`config.mk`:
```
export PLATFORM = asap7
export DESIGN_NAME = arm_multicycle_controller
export DESIGN_NICKNAME = d
export VERILOG_FILES = /design/src/rtl/arm_multicycle_controller.sv
export SDC_FILE = /design/constraint.sdc
export NUM_CORES = 1
export LEC_CHECK = 0
export ABC_CLOCK_PERIOD_IN_PS = 252
export BUFFER_PORTS_ARGS = -buffer_cell BUFx2_ASAP7_75t_R
export CELL_PAD_IN_SITES_DETAIL_PLACEMENT = 0
export CELL_PAD_IN_SITES_GLOBAL_PLACEMENT = 2
export CORE_MARGIN = 0.75
export CORE_UTILIZATION = 29
export CORNER = TC
export DETAILED_ROUTE_END_ITERATION = 10
export PLACE_DENSITY_LB_ADDON = 0.1
export SYNTH_ARGS = -nofsm -noshare
export SYNTH_HDL_FRONTEND = slang
export SYNTH_SLANG_ARGS = --single-unit
```
`constraint.sdc`:
```
# times in ps, capacitances in fF
create_clock -name clk -period 252 [get_ports clk]
set_input_delay 0 -clock clk [delete_from_list [all_inputs] [get_ports clk]]
set_output_delay 0 -clock clk [all_outputs]
set_load 1 [all_outputs]
```
`src/rtl/arm_multicycle_controller.sv`:
```
// Multicycle ARM-subset control unit: main FSM, NZCV status register and
// condition check, driving every datapath strobe as a Moore function of state.
module arm_multicycle_controller #(
  parameter logic [3:0] RESET_STATE = 4'd0
) (
  input  logic        clk,
  input  logic        reset,
  input  logic [11:0] ToControler,
  input  logic [3:0]  Rd,
  input  logic [3:0]  Flags,
  output logic        PCWrite,
  output logic        AdrSrc,
  output logic        MemWrite,
  output logic        IRWrite,
  output logic        RegWrite,
  output logic        ALUScrA,
  output logic [1:0]  ALUScrB,
  output logic [1:0]  ResultSrc,
  output logic [3:0]  ALUControl,
  output logic [1:0]  ImmScr,
  output logic [1:0]  RegSrc
);

  typedef enum logic [3:0] {
    FETCH    = 4'd0,
    DECODE   = 4'd1,
    MEMADR   = 4'd2,
    MEMREAD  = 4'd3,
    MEMWB    = 4'd4,
    MEMWRITE = 4'd5,
    EXECUTER = 4'd6,
    EXECUTEI = 4'd7,
    ALUWB    = 4'd8,
    BRANCH   = 4'd9,
    UNKNOWN  = 4'd10
  } state_t;

  state_t      state_r, state_nxt_s;
  logic [3:0]  nzcv_r;
  logic        cond_ex_r;

  logic [3:0]  cond_s, cmd_s, alu_ctl_s;
  logic [1:0]  op_s;
  logic        i_s, sl_s, cmd_ok_s, cmp_s, arith_s, in_exec_s;

  assign cond_s    = ToControler[11:8];
  assign op_s      = ToControler[7:6];
  assign i_s       = ToControler[5];
  assign cmd_s     = ToControler[4:1];
  assign sl_s      = ToControler[0];
  assign in_exec_s = (state_r == EXECUTER) || (state_r == EXECUTEI);

  function automatic logic cond_check(input logic [3:0] cond, input logic [3:0] f);
    logic n, z, c, v, ok;
    {n, z, c, v} = f;
    case (cond)
      4'b0000: ok = z;
      4'b0001: ok = !z;
      4'b0010: ok = c;
      4'b0011: ok = !c;
      4'b0100: ok = n;
      4'b0101: ok = !n;
      4'b0110: ok = v;
      4'b0111: ok = !v;
      4'b1000: ok = c & !z;
      4'b1001: ok = !c | z;
      4'b1010: ok = (n == v);
      4'b1011: ok = (n != v);
      4'b1100: ok = !z & (n == v);
      4'b1101: ok = z | (n != v);
      4'b1110: ok = 1'b1;
      default: ok = 1'b0;
    endcase
    return ok;
  endfunction

  // ALU command decode; unsupported commands fall back to ADD and suppress all writes
  always_comb begin
    alu_ctl_s = 4'b0000;
    cmd_ok_s  = 1'b1;
    cmp_s     = 1'b0;
    arith_s   = 1'b0;
    case (cmd_s)
      4'b0100: arith_s = 1'b1;
      4'b0010: begin alu_ctl_s = 4'b0001; arith_s = 1'b1; end
      4'b1010: begin alu_ctl_s = 4'b0001; arith_s = 1'b1; cmp_s = 1'b1; end
      4'b0000: alu_ctl_s = 4'b0010;
      4'b1100: alu_ctl_s = 4'b0011;
      4'b0001: alu_ctl_s = 4'b0100;
      default: cmd_ok_s = 1'b0;
    endcase
  end

  // State, condition latch and status flags
  always_ff @(posedge clk or negedge reset) begin
    if (!reset) begin
      state_r   <= state_t'(RESET_STATE);
      nzcv_r    <= 4'b0000;
      cond_ex_r <= 1'b0;
    end else begin
      state_r <= state_nxt_s;
      if (state_r == DECODE) cond_ex_r <= cond_check(cond_s, nzcv_r);
      if (in_exec_s && cond_ex_r && cmd_ok_s && (sl_s || cmp_s)) begin
        nzcv_r[3:2] <= Flags[3:2];
        if (arith_s) nzcv_r[1:0] <= Flags[1:0];
      end
    end
  end

  // Next state and Moore strobes
  always_comb begin
    state_nxt_s = FETCH;
    PCWrite     = 1'b0;
    AdrSrc      = 1'b0;
    MemWrite    = 1'b0;
    IRWrite     = 1'b0;
    RegWrite    = 1'b0;
    ALUScrA     = 1'b0;
    ALUScrB     = 2'b00;
    ResultSrc   = 2'b00;
    ALUControl  = 4'b0000;
    case (state_r)
      FETCH: begin
        state_nxt_s = DECODE;
        IRWrite     = 1'b1;
        PCWrite     = 1'b1;
        ALUScrA     = 1'b1;
        ALUScrB     = 2'b10;
        ResultSrc   = 2'b10;
      end
      DECODE: begin
        ALUScrA   = 1'b1;
        ALUScrB   = 2'b10;
        ResultSrc = 2'b10;
        case (op_s)
          2'b00:   state_nxt_s = i_s ? EXECUTEI : EXECUTER;
          2'b01:   state_nxt_s = MEMADR;
          2'b10:   state_nxt_s = BRANCH;
          default: state_nxt_s = UNKNOWN;
        endcase
      end
      MEMADR: begin
        state_nxt_s = sl_s ? MEMREAD : MEMWRITE;
        ALUScrB     = 2'b01;
      end
      MEMREAD: begin
        state_nxt_s = MEMWB;
        AdrSrc      = 1'b1;
      end
      MEMWB: begin
        ResultSrc = 2'b01;
        RegWrite  = cond_ex_r;
      end
      MEMWRITE: begin
        AdrSrc   = 1'b1;
        MemWrite = cond_ex_r;
      end
      EXECUTER: begin
        state_nxt_s = ALUWB;
        ALUControl  = alu_ctl_s;
      end
      EXECUTEI: begin
        state_nxt_s = ALUWB;
        ALUScrB     = 2'b01;
        ALUControl  = alu_ctl_s;
      end
      ALUWB: begin
        RegWrite = cond_ex_r & cmd_ok_s & !cmp_s;
        PCWrite  = cond_ex_r & cmd_ok_s & !cmp_s & (Rd == 4'd15);
      end
      BRANCH: begin
        ALUScrB   = 2'b01;
        ResultSrc = 2'b10;
        PCWrite   = cond_ex_r;
      end
      default: state_nxt_s = FETCH;
    endcase
  end

  assign ImmScr = op_s;
  assign RegSrc = {(op_s == 2'b01) & !sl_s, (op_s == 2'b10)};

endmodule
```
Word level (Yosys, flattened, before mapping)
Index checks and enable logic that the tools add are counted.
{"block": "word_totals", "output_inout_bits": 18, "regBits": 9, "inputBits": 22}
{"block": "op_classes", "n_bitwise": 8, "n_eq_ne": 33, "n_reduce_logical": 24, "mux": 18}
{"operator": "$eq 4x4->1 const B", "n": 12}
{"operator": "$eq 4x3->1 const B", "n": 9}
{"operator": "$eq 4x2->1 const B", "n": 5}
{"operator": "$pmux 4 s5", "n": 1}
{"operator": "$pmux 1 s15", "n": 1}
{"operator": "$eq 4x1->1 const B", "n": 3}
{"operator": "$logic_not 4->1", "n": 3}
{"operator": "$pmux 3 s4", "n": 1}
{"operator": "$pmux 4 s3", "n": 1}
{"operator": "$reduce_or 3->1", "n": 3}
{"operator": "$mux 1", "n": 8}
{"operator": "$pmux 2 s2", "n": 2}
{"operator": "$reduce_or 2->1", "n": 4}
{"operator": "$and 1x1->1", "n": 6}
{"operator": "$logic_not 1->1", "n": 6}
{"operator": "$reduce_or 6->1", "n": 1}
{"operator": "$mux 4", "n": 1}
{"operator": "$logic_and 1x1->1", "n": 3}
{"operator": "$mux 3", "n": 1}
{"operator": "$pmux 1 s3", "n": 1}
{"operator": "$eq 2x1->1 const B", "n": 1}
{"operator": "$eq 2x2->1 const B", "n": 1}
{"operator": "$logic_not 2->1", "n": 1}
{"operator": "$logic_or 1x1->1", "n": 2}
{"operator": "5 further kinds", "n": 6}

Longest topological paths before layout
{"block": "logic_depth", "ltp_word": 7, "depth_mapped": 7, "depth_no_buf": 5}

Worst setup path before layout
OpenSTA, ideal clock, no wires.
{"block": "synth_path", "path_kind": "reg-to-reg", "from": "register state_r[1]", "to": "register nzcv_r[0]", "n_path_buf": 1, "synth_period_minus_slack_ps": 239.8, "slack_ps": 12.2, "arrival_ps": 221.0, "setup_ps": 18.7, "path_stages_with_launch": 7, "cell_sequence": "DFFASRHQNx1 > INVx2 > AND3x2 > OA211x2 > BUFx6f > AND3x1 > AO21x2"}
{"block": "synth_between", "elab_chain_cells": 6, "elab_cells_between_ends": 7, "classes_between": "eq/ne (2); reduce/logical (5)"}
{"element": "from (decl)", "line": "38", "text": "state_t state_r, state_nxt_s;"}
{"element": "from (signal assigned)", "line": "97", "text": "state_r <= state_t'(RESET_STATE);"}
{"element": "from (signal assigned)", "line": "101", "text": "state_r <= state_nxt_s;"}
{"element": "$eq 4x3->1", "line": "51", "text": "assign in_exec_s = (state_r == EXECUTER) || (state_r == EXECUTEI);"}
{"element": "$logic_or 1x1->1 *", "line": "51"}
{"element": "$logic_and 1x1->1 * (3 in a row)", "line": "103", "text": "if (in_exec_s && cond_ex_r && cmd_ok_s && (sl_s || cmp_s)) begin"}
{"element": "$reduce_and 2->1 (no line) *"}
{"element": "to (signal assigned)", "line": "105", "text": "if (arith_s) nzcv_r[1:0] <= Flags[1:0];"}
{"element": "to (decl)", "line": "39", "text": "logic [3:0] nzcv_r;"}
Mark *: on every way between the ends. The rest lies on a longest branch, timed or not.
A chain may end at the register's enable or synchronous reset.

Final worst setup path
{"block": "layout_path", "from": "register state_r[1]", "to": "output port PCWrite"}
{"block": "layout_between", "elab_chain_cells": 2, "elab_cells_between_ends": 4, "classes_between": "eq/ne (2); mux (1); reduce/logical (1)"}
{"element": "$eq 4x4->1 or $logic_not 4->1 (tied branches)", "line": "122", "text": "case (state_r)"}
{"element": "$pmux 1 s3 *", "line": "122"}
{"element": "to (decl)", "line": "11", "text": "output logic PCWrite,"}
Marks and branches as above.

==> results.yml <==
routing:
  route.m4.wl_um: 29
  routed-via-count: 1319
  detail_route.first_pass.iterations: 2
  routed-wl-m3_um: 154
  drc: 0
  ant_nets: 0
  finalWirelength_um: 330
  wl_m2_um: 128
  wire_per_inst_um: 1.38
  drtIter0Drc: 20
  viasPerCell: 5.52
  highest-signal-layer: "M5"
floorplanning:
  dieHeight_um: 8.38
  die_width_um: 8.38
  ioPinCount: 40
  die_area_sq_um: 70.2
  rows: 25
  core_sq_um: 46.3
  start_util: 0.296
sta:
  setup_slack_ps: 8.46
  skew_ps: 2.29
  holdWs_ps: 3.07
  final-setup-viol-count: 0
  fin_crit_ps: 244
  hold_viol: 0
  tightestPinTransition_ps: 51.1
  slew_headroom: 0.840
  final.setup.tns_ps: 0
  timing.final.crit_share: 0.966
  max_freq_ghz: 4.11
  drv_slew: 0
synthesis:
  synth_comb_area_leader: "simple AND/OR/NAND/NOR gates"
  yosys.area_share.simple: 0.352
  synth_compound_area_frac: 0.199
  synth.yosys.seq_area_share: 0.249
  synthDistinctLibCells: 31
  syn-cell-area_sq_um: 13.7
  synth-xor-area-share: 0.0478
  synth-seq-cells: 9
  yosysWarnings: 1
  async_flop_share: 1.00
  syn_inst: 126
  synthAdderAreaFrac: 0
  syn_area_per_cell_sq_um: 0.109
  synthFlopType: "DFFASRHQNx1"
layout:
  final_layout_size_suffix_gt1_frac: 0.450
  most-common-layout-cells: "BUFx2 (54), INVx1 (21), OR3x1 (13)"
  synthToLayoutAreaGrowth_pct: 42.5
  final_common_cell: "BUFx2"
  fin_cells: 239
  diodes: 0
  multiInputGateArea_sq_um: 8.22
  fill_cells: 260
  nNetsFinal: 212
  regArea_sq_um: 3.41
critical_path:
  criticalPathCategory: "reg -> out"
  arrival_ps: 244
  start_kind: "flip-flop"
  required_ps: 252
  cp-end-kind: "output port"
  path_max_fanout: 6
  ff2ff_setup_slack_ps: 19
  rr_worst_depth: 6
pwr:
  internal_power_w: 0.000215
  swShare: 0.395
  power.density_nw_per_um2: 18100
  p_sw_w: 0.000140
  clockPowerShare: 0.087
  pwr-share-seq: 0.201
  ir_worst_vdd_mv: 3.14
  leakagePower_nw: 15.3
  pwr-share-comb: 0.712
global_route:
  grt_max_degree: 10
  grt_usage: 0.0600
  grt_overflow: 0
  grt_pass1_vias: 1309
  grt_first_pass_wirelength_um: 539
placement:
  place_ws_ps: 24.1
  io_buffers: 38
  hpwl_um: 263
  dp.cells: 217
  routabilityCongestion: 0.514
worst_hold_path:
  worstHoldPathType: "in -> reg"
  worstHoldPathCells: 3
clock_tree:
  cts_tree: "done"
  cts_buffers: 3
  clk_path_buf_depth: 2
  clock-root-buffer: "BUFx2"
  htreeDepth: 1
  worstSkewPairLatency_ps: 39
  path_clk_slew_ps: 18
  clock_sinks: 9
run_status:
  status: "complete, no violations"
flow_run:
  drv_cap: 0
## cell usage after synthesis (2+ instances only)
library cell | count | area (sq um)
AND3x1 | 12 | 1.05
OA21x2 | 3 | 0.306
AND2x2 | 5 | 0.437
OAI21x1 | 2 | 0.233
AO21x1 | 10 | 0.875
AO21x2 | 2 | 0.204
INVx1 | 21 | 0.919
XNOR2x2 | 2 | 0.321
BUFx2 | 7 | 0.510
NAND2x1 | 8 | 0.700
AND4x1 | 6 | 0.612
AOI21x1 | 2 | 0.233
DFFASRHQNx1 | 9 | 3.41
NOR2x1 | 3 | 0.262
AO32x1 | 4 | 0.467
OR3x1 | 13 | 1.14
BUFx6f | 3 | 0.437
## stage by stage
| step | area, sq um | power [W] | util |
|---|---|---|---|
| final | 19.6 | 0.000355 | 0.422 |
| after global routing | 19.6 | 0.000374 | 0.422 |
| after CTS | 19.2 | 0.000346 | 0.415 |
| after detailed placement | 17.8 | 0.000301 | 0.384 |
| after global placement | 17.8 | 0.000301 | 0.384 |
| after floorplan | 14.1 | 0.000246 | - |
## layout make-up
cell class	count	share of cell area
clock buffers	4	0.0149
multi-input cells	82	0.421
well taps	50	0.0746
repair buffers	62	0.243
flip-flops and latches	9	0.174
inverters	22	0.0500
tie cells	10	0.0224
## per-layer routing
metal / vias up / track usage
M7: - / 0
M6: 0 / 0
M5: 0 / 0.0171
M4: 24 / 0.0259
M3: 79 / 0.122
M2: 679 / 0.126
M1: 537 / -
## kinds of logic after synthesis
| group | count (synthesis) |
|---|---|
| AO/OA/AOI/OAI | 26 |
| XOR/XNOR | 4 |
| buffers and inverters | 33 |
| flip-flops | 9 |
| other | 2 |
| AND/OR/NAND/NOR | 52 |
## what timing repair did
item	in CTS	in global routing
setup buffers	2	3
hold buffers	13	0
endpoints found under the hold margin	17	0
setup endpoints to repair	1	2
resized for setup	0	3
## worst paths after layout
path / startpoint / endpoint
setup reg to reg: state_r[2]$_DFF_PN0_ / nzcv_r[1]$_DFFE_PN0P_
min in group asynchronous: reset / state_r[1]$_DFF_PN0_
hold reg to reg: nzcv_r[3]$_DFFE_PN0P_ / nzcv_r[3]$_DFFE_PN0P_
hold / removal: ToControler[5] / state_r[0]$_DFF_PN0_
max in group asynchronous: reset / cond_ex_r$_DFFE_PN0P_
setup / recovery: state_r[1]$_DFF_PN0_ / PCWrite
## critical path: stages, from the launching register on
cell and delay [ps]:
DFFASRHQNx1 64, BUFx3 28, AND3x2 33, AND4x1 34
AO32x1 26, BUFx2 20
## flip-flops by register name (all words and copies together) (netlist names)
register   count
cond_ex_r      1
state_r        4
nzcv_r         4
## power by group through the flow
stage	Combinational [W]	Sequential (W)	Clock (W)
floorplan	0.000174	0.0000718	0
global placement	0.000225	0.0000754	0
detailed placement	0.000226	0.0000758	0
CTS	0.000243	0.0000715	0.0000320
global route	0.000267	0.0000727	0.0000341
finish	0.000253	0.0000711	0.0000309
(Power assumes the default switching activity.)
